## src/rtl/fetch_unit_pkg.sv

```systemverilog
// Shared constants and types for the Riscv151 instruction-fetch stage.
package fetch_unit_pkg;

    localparam logic [31:0] RESET_PC_DEFAULT = 32'h4000_0000;
    localparam logic [31:0] NOP_INST         = 32'h0000_0013;

    typedef enum logic [1:0] {
        PCSEL_PLUS4 = 2'd0,
        PCSEL_ALU   = 2'd1
    } pcSel_e;

    typedef enum logic [2:0] {
        SRC_RESET,
        SRC_KILL,
        SRC_REDIRECT,
        SRC_HOLD,
        SRC_PLUS4
    } nextPcSrc_e;

    // Jump targets are half-word aligned by clearing bit 0 of the ALU result.
    function automatic logic [31:0] alignTarget(input logic [31:0] target);
        return {target[31:1], 1'b0};
    endfunction

endpackage

```

## src/rtl/fetch_unit_if.sv

```systemverilog
// Bundle of controller, datapath and ICache signals around the fetch stage.
interface fetch_unit_if;
    import fetch_unit_pkg::*;

    logic [1:0]  pc_sel;
    logic        inst_kill;
    logic [31:0] alu_out;
    logic        stall;
    logic [31:0] icache_addr;
    logic        icache_re;
    logic [31:0] icache_dout;
    logic [31:0] inst_I;
    logic        inst_valid_I;
    logic [31:0] pc_I;
    logic [31:0] pc_X;
    logic [31:0] pc_plus4_M;
    logic [31:0] fetch_count;

    modport master (
        input  pc_sel, inst_kill, alu_out, stall, icache_dout,
        output icache_addr, icache_re, inst_I, inst_valid_I,
               pc_I, pc_X, pc_plus4_M, fetch_count
    );

    modport slave (
        output pc_sel, inst_kill, alu_out, stall, icache_dout,
        input  icache_addr, icache_re, inst_I, inst_valid_I,
               pc_I, pc_X, pc_plus4_M, fetch_count
    );

endinterface

```

## src/rtl/fetch_unit_next_pc_mux.sv

```systemverilog
// Priority mux that picks the next fetch address, including target alignment.
module fetch_unit_next_pc_mux
    import fetch_unit_pkg::*;
#(
    parameter logic [31:0] RESET_PC = RESET_PC_DEFAULT
) (
    input  logic        inReset_i,
    input  logic        killAlu_i,
    input  logic        redirectPending_i,
    input  logic        stall_i,
    input  logic [31:0] aluOut_i,
    input  logic [31:0] redirectPc_i,
    input  logic [31:0] pcI_i,
    output logic [31:0] nextPc_o
);

    nextPcSrc_e src;

    // Resolve which source owns the next PC: reset, live jump, deferred jump, stall hold, or sequential.
    always_comb begin
        src = SRC_PLUS4;
        if (inReset_i) begin
            src = SRC_RESET;
        end else if (killAlu_i && !stall_i) begin
            src = SRC_KILL;
        end else if (redirectPending_i && !stall_i) begin
            src = SRC_REDIRECT;
        end else if (stall_i) begin
            src = SRC_HOLD;
        end
    end

    // Drive the address for the selected source; holding pc_I keeps the synchronous RAM output stable.
    always_comb begin
        nextPc_o = pcI_i + 32'd4;
        case (src)
            SRC_RESET:    nextPc_o = RESET_PC;
            SRC_KILL:     nextPc_o = alignTarget(aluOut_i);
            SRC_REDIRECT: nextPc_o = redirectPc_i;
            SRC_HOLD:     nextPc_o = pcI_i;
            default:      ;
        endcase
    end

endmodule

```

## src/rtl/fetch_unit.sv

```systemverilog
// Instruction-fetch stage: PC register, ICache port, kill bubbles, stalled-redirect memory and PC pipeline copies.
module fetch_unit
    import fetch_unit_pkg::*;
#(
    parameter logic [31:0] RESET_PC = RESET_PC_DEFAULT
) (
    input  logic         clk,
    input  logic         reset,
    fetch_unit_if.master bus
);

    logic        inReset;
    logic        killAlu;
    logic        killSel;
    logic        instValid;
    logic [31:0] nextPc;

    logic [31:0] pcI_q,             pcI_d;
    logic [31:0] pcX_q,             pcX_d;
    logic [31:0] pcPlus4M_q,        pcPlus4M_d;
    logic [31:0] fetchCount_q,      fetchCount_d;
    logic        redirectPending_q, redirectPending_d;
    logic [31:0] redirectPc_q,      redirectPc_d;

    assign inReset   = ~reset;
    assign killAlu   = bus.inst_kill && (bus.pc_sel == PCSEL_ALU);
    assign killSel   = bus.inst_kill | redirectPending_q | inReset;
    assign instValid = ~killSel;

    fetch_unit_next_pc_mux #(
        .RESET_PC (RESET_PC)
    ) u_nextPcMux (
        .inReset_i         (inReset),
        .killAlu_i         (killAlu),
        .redirectPending_i (redirectPending_q),
        .stall_i           (bus.stall),
        .aluOut_i          (bus.alu_out),
        .redirectPc_i      (redirectPc_q),
        .pcI_i             (pcI_q),
        .nextPc_o          (nextPc)
    );

    assign bus.icache_addr  = nextPc;
    assign bus.icache_re    = 1'b1;
    assign bus.inst_I       = killSel ? NOP_INST : bus.icache_dout;
    assign bus.inst_valid_I = instValid;
    assign bus.pc_I         = pcI_q;
    assign bus.pc_X         = pcX_q;
    assign bus.pc_plus4_M   = pcPlus4M_q;
    assign bus.fetch_count  = fetchCount_q;

    // Next-state: remember a jump that arrives while frozen, and advance the PC copies only when not stalled.
    always_comb begin
        pcI_d             = nextPc;
        pcX_d             = pcX_q;
        pcPlus4M_d        = pcPlus4M_q;
        fetchCount_d      = fetchCount_q;
        redirectPending_d = redirectPending_q;
        redirectPc_d      = redirectPc_q;
        if (killAlu && bus.stall) begin
            redirectPending_d = 1'b1;
            redirectPc_d      = alignTarget(bus.alu_out);
        end else if (!bus.stall) begin
            redirectPending_d = 1'b0;
        end
        if (!bus.stall) begin
            pcX_d        = pcI_q;
            pcPlus4M_d   = pcX_q + 32'd4;
            fetchCount_d = fetchCount_q + {31'd0, instValid};
        end
    end

    // State registers with synchronous active-low reset; reset also discards any deferred redirect.
    always_ff @(posedge clk) begin
        if (!reset) begin
            pcI_q             <= RESET_PC;
            pcX_q             <= 32'd0;
            pcPlus4M_q        <= 32'd0;
            fetchCount_q      <= 32'd0;
            redirectPending_q <= 1'b0;
            redirectPc_q      <= 32'd0;
        end else begin
            pcI_q             <= pcI_d;
            pcX_q             <= pcX_d;
            pcPlus4M_q        <= pcPlus4M_d;
            fetchCount_q      <= fetchCount_d;
            redirectPending_q <= redirectPending_d;
            redirectPc_q      <= redirectPc_d;
        end
    end

endmodule

```

## src/flat_wrapper.sv

```systemverilog
// flat-port wrapper written by rule: the top's interface ports become plain ports
module fetch_unit_flat import fetch_unit_pkg::*;
#(
    parameter logic [31:0] RESET_PC = RESET_PC_DEFAULT
)
  (clk, reset, bus_pc_sel, bus_inst_kill, bus_alu_out, bus_stall, bus_icache_dout, bus_icache_addr, bus_icache_re, bus_inst_I, bus_inst_valid_I, bus_pc_I, bus_pc_X, bus_pc_plus4_M, bus_fetch_count);
  fetch_unit_if bus_i ();
  input  logic clk;
  input  logic reset;
  input wire logic [$bits(bus_i.pc_sel)-1:0] bus_pc_sel;
  input wire logic [$bits(bus_i.inst_kill)-1:0] bus_inst_kill;
  input wire logic [$bits(bus_i.alu_out)-1:0] bus_alu_out;
  input wire logic [$bits(bus_i.stall)-1:0] bus_stall;
  input wire logic [$bits(bus_i.icache_dout)-1:0] bus_icache_dout;
  output wire logic [$bits(bus_i.icache_addr)-1:0] bus_icache_addr;
  output wire logic [$bits(bus_i.icache_re)-1:0] bus_icache_re;
  output wire logic [$bits(bus_i.inst_I)-1:0] bus_inst_I;
  output wire logic [$bits(bus_i.inst_valid_I)-1:0] bus_inst_valid_I;
  output wire logic [$bits(bus_i.pc_I)-1:0] bus_pc_I;
  output wire logic [$bits(bus_i.pc_X)-1:0] bus_pc_X;
  output wire logic [$bits(bus_i.pc_plus4_M)-1:0] bus_pc_plus4_M;
  output wire logic [$bits(bus_i.fetch_count)-1:0] bus_fetch_count;
  assign bus_i.pc_sel = bus_pc_sel;
  assign bus_i.inst_kill = bus_inst_kill;
  assign bus_i.alu_out = bus_alu_out;
  assign bus_i.stall = bus_stall;
  assign bus_i.icache_dout = bus_icache_dout;
  assign bus_icache_addr = bus_i.icache_addr;
  assign bus_icache_re = bus_i.icache_re;
  assign bus_inst_I = bus_i.inst_I;
  assign bus_inst_valid_I = bus_i.inst_valid_I;
  assign bus_pc_I = bus_i.pc_I;
  assign bus_pc_X = bus_i.pc_X;
  assign bus_pc_plus4_M = bus_i.pc_plus4_M;
  assign bus_fetch_count = bus_i.fetch_count;
  fetch_unit #(.RESET_PC(RESET_PC)) u_core (.clk(clk), .reset(reset), .bus(bus_i));
endmodule
```

## config.mk

```make
export PLATFORM = ihp-sg13g2
export DESIGN_NAME = fetch_unit_flat
export DESIGN_NICKNAME = d
export VERILOG_FILES = /design/src/rtl/fetch_unit_pkg.sv /design/src/rtl/fetch_unit_if.sv /design/src/rtl/fetch_unit_next_pc_mux.sv /design/src/rtl/fetch_unit.sv /design/src/flat_wrapper.sv
export SDC_FILE = /design/constraint.sdc
export NUM_CORES = 1
export LEC_CHECK = 0
export ABC_AREA = 1
export BUFFER_PORTS_ARGS = -buffer_cell sg13g2_buf_1
export CAP_MARGIN = 25
export CORE_UTILIZATION = 46
export DETAILED_ROUTE_END_ITERATION = 6
export HOLD_SLACK_MARGIN = 0.03
export PLACE_DENSITY = 0.73
export SYNTH_ARGS = -nofsm -noshare
export SYNTH_HDL_FRONTEND = slang
export SYNTH_SLANG_ARGS = --single-unit
```

## constraint.sdc

```tcl
create_clock -name clk -period 2.7 [get_ports clk]
set_input_delay 0.27 -clock clk [delete_from_list [all_inputs] [get_ports clk]]
set_output_delay 0.27 -clock clk [all_outputs]
set_load 0.05 [all_outputs]
```

==> summary.md, run 1 <==
The wire-length estimate of the detail-placed layout is 28100 um. The clock reaches the later pin of the worst-skew pair after 0.37 ns. The number of cell rows was 46; the share of the yosys chip area belonging to registers was 0.537. Startpoint-to-endpoint class of the critical path: flip-flop to output port.

Number of max-slew violations in the final report: 0. Timing-limited maximum frequency: 0.328 GHz. Entering global routing, the biggest net connects 17 pins. The tools report the number of antenna violations at the first check in global routing as 0. The startpoint of the worst-slack reg-to-reg timing path is u_core.bus.pc_I[3]$_SDFF_PN0_. The standard cell with the maximum stage delay on the critical path is sg13g2_dfrbpq_2.

For this block, wires on Metal2 add up to 18700 um. Max-slew headroom at the worst pin: 0.881. The signal arrival time at the worst endpoint was 2.78 ns; the minimum setup slack in the final design was -0.351 ns. The die is 213 um tall. The logs give 35400 um for the total wire length after detailed routing and 15200 um for the sum of Metal3 wire segment lengths after detailed routing. The final period utilization is 1.13, and the gate count of the mapped netlist is 995.

The simple-gate share of the synthesized area works out to 0.272. The cell area that synthesis handed to floorplanning was 14600 sq um. By count the netlist is led by 166 x sg13g2_inv_1, 161 x sg13g2_nand2_1, 160 x sg13g2_dfrbpq_1. At the worst endpoint, the required time is 2.43 ns.

For this run, design rule violations remaining after detail routing come to 0. At the end of routability-driven placement, the weighted congestion stood at 0.580. TritonCTS built the clock tree.

The share of post-route cells with drive strength above 1 is 0.0815. The root buffer cell chosen for the clock tree is sg13g2_buf_8. The worst setup path is captured at an output port. In this run the worst setup path begins at u_core.bus.pc_I[3]$_SDFF_PN0_.

The synthesized design contains 160 register bits. Walking the worst path, the cells encountered are nand2_2, nor3_2, nand2_2, nor2_2, nand2_2, nor2_2, buf_1, nand2_2, nor2_2, nand3_1, nor3_2, nand4_1, buf_2, nor3_2, nand3_1, nor3_2, nand4_1, buf_2, nor2_2, inv_1, nand3_1, nand3_1, buf_8. Launching element type of the critical path: a flip-flop. The logs give 53700 um for the wire length of the first global-routing pass and 5120 uW for the cell internal power dissipation.

By area, the combinational part of the netlist is dominated by simple AND/OR/NAND/NOR gates. 264 I/O pins were placed. The synthesized-area fraction occupied by xor and xnor cells came out at 0.000994. Count of TritonRoute iterations in the first routing pass: 5.

The tools report the routed via count as 8266. The tools report the source of the worst hold timing path as bus_alu_out[6]. Ranked by total cell area, the synthesized netlist is headed by sg13g2_dfrbpq_1 54%, sg13g2_nand2_1 8.0%, sg13g2_o21ai_1 6.6%. In this run, the number of DRC markers left after iteration 0 of detailed routing was 545. The via count of the first global-routing pass is 8009.

The net switching share of the total power is 0.172. The mux share of post-synthesis cell area is 0. Summed over all nets, the switching power comes to 1060 uW.

The dominant cell by count in the synthesized netlist was sg13g2_inv_1. Clock-pin slew was measured on the worst setup and hold paths at 0.03 ns. Counting distinct cell types in the post-synthesis netlist gives 25. The tools report the final count of hold timing violations as 0.

Across the run, the number of max-cap violations was 0. The net count of the finished layout is 1630. The compound-cell area share of the yosys netlist works out to 0.105. The tightest min-delay check is of the input port to flip-flop type. The logs give 0 for the remaining antenna violation count and 1 for the number of warnings issued by yosys.

Setup violations remaining at the end of the flow were counted as 11. For this run the aggregate overflow at the end of global routing stands at 0. On the worst path, the slowest cell contributes a delay of 0.19 ns. Along the worst path, the maximum fanout reaches 4. The transition time at the pin with the least slew margin came out at 0.300 ns. In this run the deepest clock path goes through 3 buffers.

The tools report the sequential fraction of design power as 0.531. The checks that failed: fanout limit, setup timing. Cell area power density: 304 nW/um^2.

The number of buffers and inverters on the critical path is 5. The largest total area in the synthesized netlist belongs to sg13g2_dfrbpq_1. The number of diodes is 0. The logs give 0.412 for the relative contribution of the clock network to total power and 0.473 for the initial core utilization. The final hold slack is 0.123 ns, and the fraction of synthesized cell area taken by the top area cell type is 0.537. Between clock sinks in the finished design, the worst skew comes to 0.00588 ns. The H-tree generated during clock tree synthesis spans 5 levels. The die is 213 um wide. For the filler cell count, the log shows 1578. Average wire per cell in the routed design: 22.7 um. The critical path's top delay family is simple AND/OR/NAND/NOR gates.

The run gives 4430 uV as the maximum vdd ir drop. During tapcell insertion the tool placed 0 well taps. The leading register cell type out of synthesis is sg13g2_dfrbpq_1. Combinational group share of total power: 0.056. The flow ran to the end, but the final reports show violations. Final critical-path required period: 3.05 ns.

Sum of negative setup slack: -2.95 ns. The clock net sink count was 160; the synthesis-to-layout area growth was 39.6%. Port buffering added 261 buffers. The run gives 0.102 as the all-layer global routing usage.

Post-detailed-route via-to-cell ratio: 5.30. The static power due to leakage is 0.781 uW. After synthesis, the mean cell area works out to 14.7 sq um. Setup repair after global routing could not meet its margin everywhere. TritonCTS created 49 clock buffers.

The sum of Metal4 wire segment lengths after detailed routing is 1540 um, and the max-fanout violation count is 1. The die covers 45400 sq um. The tools report the core box area as 30900 sq um.
path summary, 6_finish.rpt:
check | endpoint | cells past startpoint | slack (ns)
max | bus_icache_addr[29] | 23 | -0.35
min | u_core.redirectPc_q[6]$_SDFFE_PN0P_ | 3 | 0.12
max reg2reg | u_core.bus.pc_I[26]$_SDFF_PN0_ | 32 | -0.30
min reg2reg | u_core.redirectPc_q[30]$_SDFFE_PN0P_ | 2 | 0.29
routing by layer:
metal,global-route usage,vias up,part of all wire
Metal5,0,-,0
Metal1,-,4343,-
Metal2,0.262,3650,0.53
Metal4,0.00136,0,0.043
Metal3,0.156,273,0.43
worst reg2reg max path: cells and delay by family (launching register included):
kind | cells | stage delay, ns
DFF | 1 | 0.19
buffers and inverters | 14 | 1.09
and+or+nand+nor | 18 | 1.59
final cells by class:
cell class	count	area, sq um	share of cell area
flip-flops and latches	160	7850	0.385
multi-input cells	623	5550	0.272
repair buffers	398	3380	0.166
clock buffers	50	1510	0.0742
tie cells	161	1170	0.0574
inverters	167	916	0.0450
timing repair:
item                       CTS  global route
setup buffers               52            27
pin swaps                   14            24
setup endpoints to repair   10            25
hold buffers                 0             0
gates cloned                 0             0
resized for setup            4             7
metrics by stage:
step	cell area [sq um]	instances	total power [uW]	setup slack [ns]	utilization
final	20400	1559	6190	-0.351	0.660
after global routing	20400	1559	6350	-0.530	0.660
after CTS	20200	1545	6210	-0.343	0.656
after detailed placement	18400	1444	3650	-0.155	0.594
after global placement	18400	1444	3650	-0.0228	0.594
after floorplan	15800	1155	3530	-0.156	-
kinds of logic (layout without fill, tap and decap cells):
logic type             count (synthesis)  count (layout)
buffers and inverters                211             615
other                                  1             161
AO/OA/AOI/OAI                        164             164
AND/OR/NAND/NOR                      458             458
flip-flops                           160             160
XOR/XNOR                               1               1
power by group through the flow:
stage | logic, uW | clock network (uW) | registers [uW]
2_1_floorplan | 177 | 0 | 3350
3_3_place_gp | 336 | 0 | 3310
3_5_place_dp | 339 | 0 | 3310
4_1_cts | 344 | 2580 | 3290
5_1_grt | 378 | 2690 | 3290
6_report | 348 | 2550 | 3290
flip-flops by register name, indices dropped and copies added (netlist names):
| name | flops |
|---|---|
| u_core.bus.pc_I | 32 |
| u_core.bus.pc_X | 32 |
| u_core.bus.pc_plus4_M | 32 |
| u_core.redirectPc_q | 31 |
| u_core.bus.fetch_count | 32 |
| u_core.redirectPending_q | 1 |
cells in the final DEF (no fill, tap or decap):
master	n
sg13g2_nand2_1	157
sg13g2_inv_1	163
sg13g2_nand2_2	11
sg13g2_tiehi	161
sg13g2_nor4_1	1
sg13g2_buf_1	364
sg13g2_nor2_2	8
sg13g2_buf_16	16
sg13g2_inv_2	4
sg13g2_xnor2_1	1
sg13g2_a221oi_1	3
sg13g2_a21o_1	1
sg13g2_nand2b_1	17
sg13g2_nand3b_1	1
sg13g2_and2_1	1
sg13g2_buf_8	62
sg13g2_a21oi_1	39
sg13g2_nor2_1	51
sg13g2_nor3_2	13
sg13g2_nand3_1	86
sg13g2_o21ai_1	106
sg13g2_dfrbpq_2	4
sg13g2_buf_2	5
sg13g2_a22oi_1	15
sg13g2_nor2b_2	3
sg13g2_nand4_1	43
sg13g2_dfrbpq_1	156
sg13g2_nor2b_1	33
sg13g2_nor3_1	33
sg13g2_buf_4	1
Power figures use the tool's default switching activity.
==> run 2: changes to the inputs <==
CAP_MARGIN = not set   (was 25)
CORE_MARGIN = 20   (was not set)
==> summary.md, run 2 (synthesized netlist as in run 1, its figures left out) <==
The run finished, with violations left. The checks that failed: fanout limit, setup timing. The cell area power density works out to 302 nW/um^2 (-0.40%).

The logs give 0 (unchanged) for the residual DRC count and 1633 (+0.18%) for the final-stage net count. The startpoint-to-endpoint class of the critical path was flip-flop to output port. For the number of primary I/O pins, the log shows 264 (unchanged). The share of post-route cells with drive strength above 1 works out to 0.0858 (+0.00432). The count of input and output buffers is 261 (unchanged), and the maximum level of the CTS H-tree is 5 (unchanged). For the design area, the log shows 20400 sq um (+0.13%).

Setup repair after global routing could not meet its margin everywhere. In this run the most critical hold path is launched from bus_alu_out[8]. The signal arrival time at the worst endpoint is 2.71 ns (-0.07 ns).

The combined buffer and inverter count along the critical path is 2 (-3), and the floorplan die area is 47600 sq um (+4.7%). After global routing, the most crowded layer is Metal2. The static power due to leakage is 0.773 uW (-1.1%), and the maximum number of pins on one net before global-route repair is 17 (unchanged). The final hold slack is 0.118 ns (-0.00508 ns). The Metal3 usage in global routing is 0.155 (-0.00136). The run gives 0 (unchanged) as the number of diodes. The run gives 0 (unchanged) as the number of max-slew violations in the final report. The final critical-path required period is 2.98 ns (-0.0730 ns), and the clock net sink count is 160 (unchanged).

The top cell types in the final layout, fill and taps aside, are 362 x sg13g2_buf_1, 161 x sg13g2_inv_1, 161 x sg13g2_tiehi, 156 x sg13g2_nand2_1, 156 x sg13g2_dfrbpq_1. Final count of hold timing violations: 0 (unchanged). The launching element type of the critical path is a flip-flop.

The routed via count was 8129 (-1.7%); the width of the die was 218 um (+2.3%). The tools report the reported max-cap violation count as 0 (unchanged). The filler cell count was 1614 (+2.3%). The startpoint of the worst-slack reg-to-reg timing path was u_core.redirectPending_q$_SDFFE_PN0P_.

The run gives 0.0103 ns (+0.00443 ns) as the worst setup skew after layout. The run gives 0.37 ns (about the same) as the insertion delay to the later sink of the worst-skew pair. The maximum net fanout on the critical path is 4 (unchanged), and the number of antenna violations at the first check in global routing is 0 (unchanged). The final period utilization is 1.10 (-0.0270). Remaining antenna violation count: 0 (unchanged).

Routing usage on Metal2: 0.242 (-0.0204). For the max-slew headroom at the worst pin, the log shows 0.888 (+0.00783). CTS placed an instance of sg13g2_buf_8 at the clock tree root. The wire length of the first global-routing pass came out at 54100 um (+0.67%). Walking the worst path, the cells encountered are nand2_2, nor3_2, nand2_2, nor2_2, nand2_2, nor2_2, nand2_2, nor2_2, nand3_1, nor3_2, nand4_1, nor3_2, nand3_1, nor3_2, nand4_1, buf_4, nor2_2, nand2_2, nand2b_1, nand3_1, nand2_2, buf_8. The worst hold path class was input port to flip-flop. The total wire length after detailed routing is 35700 um (+0.80%).

The initial core utilization was 0.473 (unchanged); the core occupancy in the finished layout was 0.661 (+0.000881). The maximum vdd ir drop is 9030 uV (+100%), and the floorplan die height is 218 um (+2.3%). The number of buffers added by the clock tree synthesis step came out at 49 (unchanged).

The weighted congestion at the end of routability-driven global placement came out at 0.581 (+0.12%). The synthesis-to-layout area growth was 39.7%. The number of DRC markers after the initial detailed-route iteration was 360 (-34%). The post-detailed-route via-to-cell ratio came out at 5.20 (-1.8%).

Leaving out fill and tap cells, the most frequent cell in the layout is sg13g2_buf_1. The total congestion overflow after global routing was 0 (unchanged); the average wire per cell in the routed design was 22.9 um (+0.61%). STA classifies the critical path endpoint as an output port. The count of TritonRoute iterations in the first routing pass was 5 (unchanged).

Among cell families on the critical path, the largest total delay comes from simple AND/OR/NAND/NOR gates. The register clock-pin slew on the reported worst setup and hold paths came out at 0.03 ns (about the same). Sum of negative setup slack: -1.69 ns (+1.27 ns). The count of hold buffers inserted by post-cts repair came out at 0 (unchanged). The area of placed instances came out at 18300 sq um (-0.26%). The tools report the tap cell instance count as 0 (unchanged). The biggest cell delay along the critical path was 0.19 ns (about the same); the max-fanout violation count was 1 (unchanged). The most common cell type on the critical path is sg13g2_nand2_2.

The critical path required time was 2.43 ns (about the same); the largest buffer count on any clock path was 3 (unchanged). The timing-limited maximum frequency was 0.336 GHz (+2.4%). The via count of the first global-routing pass was 8001 (-0.10%); the global routing Metal4 resource utilization was 0.00480 (+0.00343). The all-layer global routing usage is 0.0978 (-0.00430), and the final setup violation count is 9 (-2).

The tools report the minimum setup slack in the final design as -0.278 ns (+0.0730 ns). Startpoint of the most critical setup path: u_core.bus.pc_I[3]$_SDFF_PN0_. The largest individual stage delay along the critical path comes from the cell sg13g2_dfrbpq_2.

The tools report the number of cell rows as 46 (unchanged). The tools report the placed wire-length estimate after detailed placement as 28500 um (+1.4%). The transition time at the pin with the least slew margin is 0.280 ns (-0.0196 ns), and the core box area is 30900 sq um (unchanged).

TritonCTS built the clock tree.
[run 2: layout make-up]
class | count | area, sq um | share of cell area
flip-flops and latches | 160 | 7850 | 0.385
inverters | 167 | 920 | 0.0451
repair buffers | 401 | 3390 | 0.166
tie cells | 161 | 1170 | 0.0573
clock buffers | 50 | 1510 | 0.0741
multi-input cells | 623 | 5560 | 0.272
[run 2: timing repair]
item	4_1_cts	5_1_grt
setup buffers	38	42
gates resized for setup	2	15
pin swaps	11	34
gates cloned	0	0
setup endpoints to repair	9	24
[run 2: per-layer routing]
| metal | wire length (um) | share of wire | up-vias |
|---|---|---|---|
| Metal2 | 19000 | 0.53 | 3614 |
| Metal5 | 0 | 0 | - |
| Metal4 | 1220 | 0.034 | 0 |
| Metal3 | 15500 | 0.43 | 177 |
| Metal1 | - | - | 4338 |
[run 2: power by group]
| group | total, uW | internal, uW | switching [uW] |
|---|---|---|---|
| combinational | 350 | 99.8 | 250 |
| clock | 2530 | 1760 | 774 |
| sequential | 3290 | 3270 | 20.9 |
[run 2: worst paths after layout]
kind | end | cells past startpoint | slack [ns]
worst max-delay path | bus_icache_addr[31] | 22 | -0.28
worst min-delay path | u_core.redirectPc_q[8]$_SDFFE_PN0P_ | 3 | 0.12
worst max register to register | u_core.bus.fetch_count[28]$_SDFFE_PN0N_ | 18 | 0.18
worst min register to register | u_core.bus.fetch_count[31]$_SDFFE_PN0N_ | 1 | 0.28
[run 2: worst register-to-register path: stages, from the launching register on]
cell and delay [ns]:
sg13g2_dfrbpq_1 0.19, sg13g2_nor3_2 0.09, sg13g2_nand3_1 0.13, sg13g2_nor2b_2 0.10, sg13g2_nand2_2 0.07, sg13g2_nor2b_2 0.08
sg13g2_nand2_2 0.07, sg13g2_nor2b_2 0.07, sg13g2_nand3_1 0.14, sg13g2_nor3_2 0.16, sg13g2_nand4_1 0.12, sg13g2_buf_2 0.11
sg13g2_nor3_2 0.13, sg13g2_nand4_1 0.21, sg13g2_nor3_2 0.16, sg13g2_nand3_1 0.17, sg13g2_nor3_2 0.17, sg13g2_nand3_1 0.14
sg13g2_a21oi_1 0.10
[run 2: per-stage QoR]
step                      cells  power, uW  setup WS (ns)
after floorplan            1155       3530         -0.156
after global placement     1442       3650        -0.0274
after detailed placement   1442       3660        -0.0861
after CTS                  1529       6200         -0.290
after global routing       1562       6340         -0.491
final                      1562       6170         -0.278
==> run 3: changes to the inputs <==
SKIP_CTS_REPAIR_TIMING = 1   (was not set)
clock period = 3 ns   (was 2.7 ns; I/O delays follow)
==> summary.md, run 3 (synthesized netlist as in run 1, its figures left out) <==
The flow ran to the end, but the final reports show violations. The checks that failed: fanout limit, setup timing. The number of DRC markers after the initial detailed-route iteration is 345 (-4.2%), and the minimum setup slack in the final design is -0.317 ns (-0.0391 ns).

The number of standard cells in the final layout excluding fillers is 1517 (-2.9%). Number of diodes: 0 (unchanged). The run gives 0 (unchanged) as the number of antenna violations at the first check in global routing. Routed via count: 8020 (-1.3%).

For the maximum number of pins on one net before global-route repair, the log shows 17 (unchanged). The combinational group share of total power is 0.054 (-0.003). The logs give 49 (unchanged) for the number of buffers added by the clock tree synthesis step and 0.473 (unchanged) for the initial core utilization. The sum of Metal4 wire segment lengths after detailed routing came out at 1930 um (+58%). The residual DRC count is 0 (unchanged), and the maximum level of the CTS H-tree is 5 (unchanged).

The sum of negative setup slack was -1.56 ns (+0.125 ns). For the relative contribution of the clock network to total power, the log shows 0.412 (about the same). The clock root buffer is sg13g2_buf_8.

Max-slew headroom at the worst pin: 0.859 (-0.0291). Traced cell by cell, the critical path runs through nand2_2, nor3_2, nand2_2, nor2_2, nand2_2, nor2_2, nand2_2, nor2_2, nand3_1, nor3_2, nand4_1, buf_2, nor3_2, nand3_1, nor3_2, nand4_1, buf_4, nor2_2, inv_1, nand3_1, nand3_1, buf_8. The number of primary I/O pins was 264 (unchanged). TritonCTS built the clock tree. The maximum net fanout on the critical path was 4 (unchanged); the overall power consumption was 5540 uW (-10%).

The worst setup skew after layout came out at 0.00789 ns (-0.00242 ns). The static power due to leakage is 0.807 uW (+4.4%), and the reported net switching power is 942 uW (-9.9%). Signal arrival time at the worst endpoint: 3.02 ns (+0.31 ns). The insertion delay to the later sink of the worst-skew pair is 0.37 ns (about the same). Filler cell count: 1638 (+1.5%). For the Metal2 wire length, the log shows 17800 um (-6.3%). Count of TritonRoute iterations in the first routing pass: 5 (unchanged). The final period utilization is 1.11, and the max-fanout violation count is 1 (unchanged).

The net switching share of the total power came out at 0.170 (+0.000591). The final setup violation count is 8 (-1). Setup repair after global routing could not meet its margin everywhere. The logs give 0 (unchanged) for the reported max-cap violation count and 19700 sq um (-3.5%) for the design area.

The number of cell rows is 46 (unchanged). The worst hold path class was input port to flip-flop. The width of the die was 218 um (unchanged). The tap cell instance count is 0 (unchanged), and the total congestion overflow after global routing is 0 (unchanged). The tools report the cell internal power dissipation as 4600 uW (-10%). The register clock-pin slew on the reported worst setup and hold paths works out to 0.03 ns (about the same). STA classifies the critical path endpoint as an output port. The maximum vdd ir drop was 6960 uV (-23%); the final-stage net count was 1588 (-2.8%). The tools report the sum of Metal3 wire segment lengths after detailed routing as 15100 um (-3.1%). The critical path in this run is classified as flip-flop to output port. The logs give 0.534 (about the same) for the sequential fraction of design power and 2.70 ns (+0.27 ns) for the critical path required time. The placed wire-length estimate after detailed placement came out at 28100 um (-1.4%).

Transition time at the pin with the least slew margin: 0.353 ns (+0.0728 ns). The all-layer global routing usage was 0.0954 (-0.00247); the core occupancy in the finished layout was 0.637 (-0.0230). The biggest cell delay along the critical path came out at 0.20 ns (about the same). The via count of the first global-routing pass was 7865 (-1.7%); the weighted congestion at the end of routability-driven global placement was 0.592 (+1.8%).

The clock net sink count is 160 (unchanged). The tools report the launching element type of the critical path as a flip-flop. The count of input and output buffers is 261 (unchanged). Leaving out fill and tap cells, the most frequent cell in the layout is sg13g2_buf_1. After layout, the minimum clock period comes to 3.32 ns. The final count of hold timing violations was 0 (unchanged); the cell area power density was 281 nW/um^2 (-6.9%). The area growth from synthesis to layout is 34.9%. The wire length of the first global-routing pass is 52400 um (-3.2%), and the average wire per cell in the routed design is 22.9 um (+0.19%). In the layout the commonest cells are 342 x sg13g2_buf_1, 164 x sg13g2_inv_1, 161 x sg13g2_tiehi, 157 x sg13g2_nand2_1, 157 x sg13g2_dfrbpq_1. Number of placed cells counting well taps: 1433 (-0.62%).

The number of max-slew violations in the final report came out at 0 (unchanged). The share of post-route cells with drive strength above 1 is 0.0666 (-0.0192). The largest individual stage delay along the critical path comes from the cell sg13g2_dfrbpq_2. Static timing analysis puts the maximum clock frequency at 0.301 GHz.

The floorplan die height came out at 218 um (unchanged). The largest buffer count on any clock path was 3 (unchanged); the total wire length after detailed routing was 34800 um (-2.7%). For the core box area, the log shows 30900 sq um (unchanged). The floorplan die area is 47600 sq um (unchanged). The area of placed instances is 17800 sq um (-2.5%), and the remaining antenna violation count is 0 (unchanged).

The post-detailed-route via-to-cell ratio works out to 5.29 (+1.6%).
## run 3: cell type report
cell class / count / area, sq um / area share
clock buffer: 50 / 1510 / 0.0768
inverter: 167 / 914 / 0.0465
multi-input combinational: 623 / 5540 / 0.281
sequential: 160 / 7840 / 0.398
tie: 161 / 1170 / 0.0594
timing repair buffer: 356 / 2710 / 0.138
## run 3: metal layers
| layer | vias to the layer above | share of wire | track usage |
|---|---|---|---|
| Metal1 | 4264 | - | - |
| Metal2 | 3501 | 0.51 | 0.240 |
| Metal3 | 253 | 0.43 | 0.150 |
| Metal4 | 2 | 0.056 | 0.00212 |
| Metal5 | - | 0.00026 | 0 |
## run 3: critical path: cells and delay by family (launching register included)
kind          cells  cell delay [ns]
simple gates     18             2.02
buf+inv           4             0.43
flops             1             0.20
## run 3: stage by stage
stage	hold slack (ns)	worst slack (ns)
after floorplan	0.266	0.0263
after global placement	0.273	0.0940
after detailed placement	0.280	-0.0297
after CTS	0.125	-0.427
after global routing	0.135	-0.504
final	0.150	-0.317
## run 3: power groups by stage
stage	clock, uW	sequential, uW	combinational [uW]
after floorplan	0	3010	159
after global placement	0	2980	287
after detailed placement	0	2980	289
after CTS	2310	2960	291
after global routing	2410	2960	328
final	2280	2960	299
## run 3: final timing paths
check                                                              from  slack, ns                                      end  depth (start not counted)
worst min register to register  u_core.bus.fetch_count[31]$_SDFFE_PN0N_       0.28  u_core.bus.fetch_count[31]$_SDFFE_PN0N_                          1
worst min-delay path                                     bus_alu_out[7]       0.15      u_core.redirectPc_q[7]$_SDFFE_PN0P_                          3
worst max-delay path                      u_core.bus.pc_I[3]$_SDFF_PN0_      -0.32                      bus_icache_addr[29]                         22
worst max register to register            u_core.bus.pc_I[3]$_SDFF_PN0_       0.29           u_core.bus.pc_I[31]$_SDFF_PN0_                         23
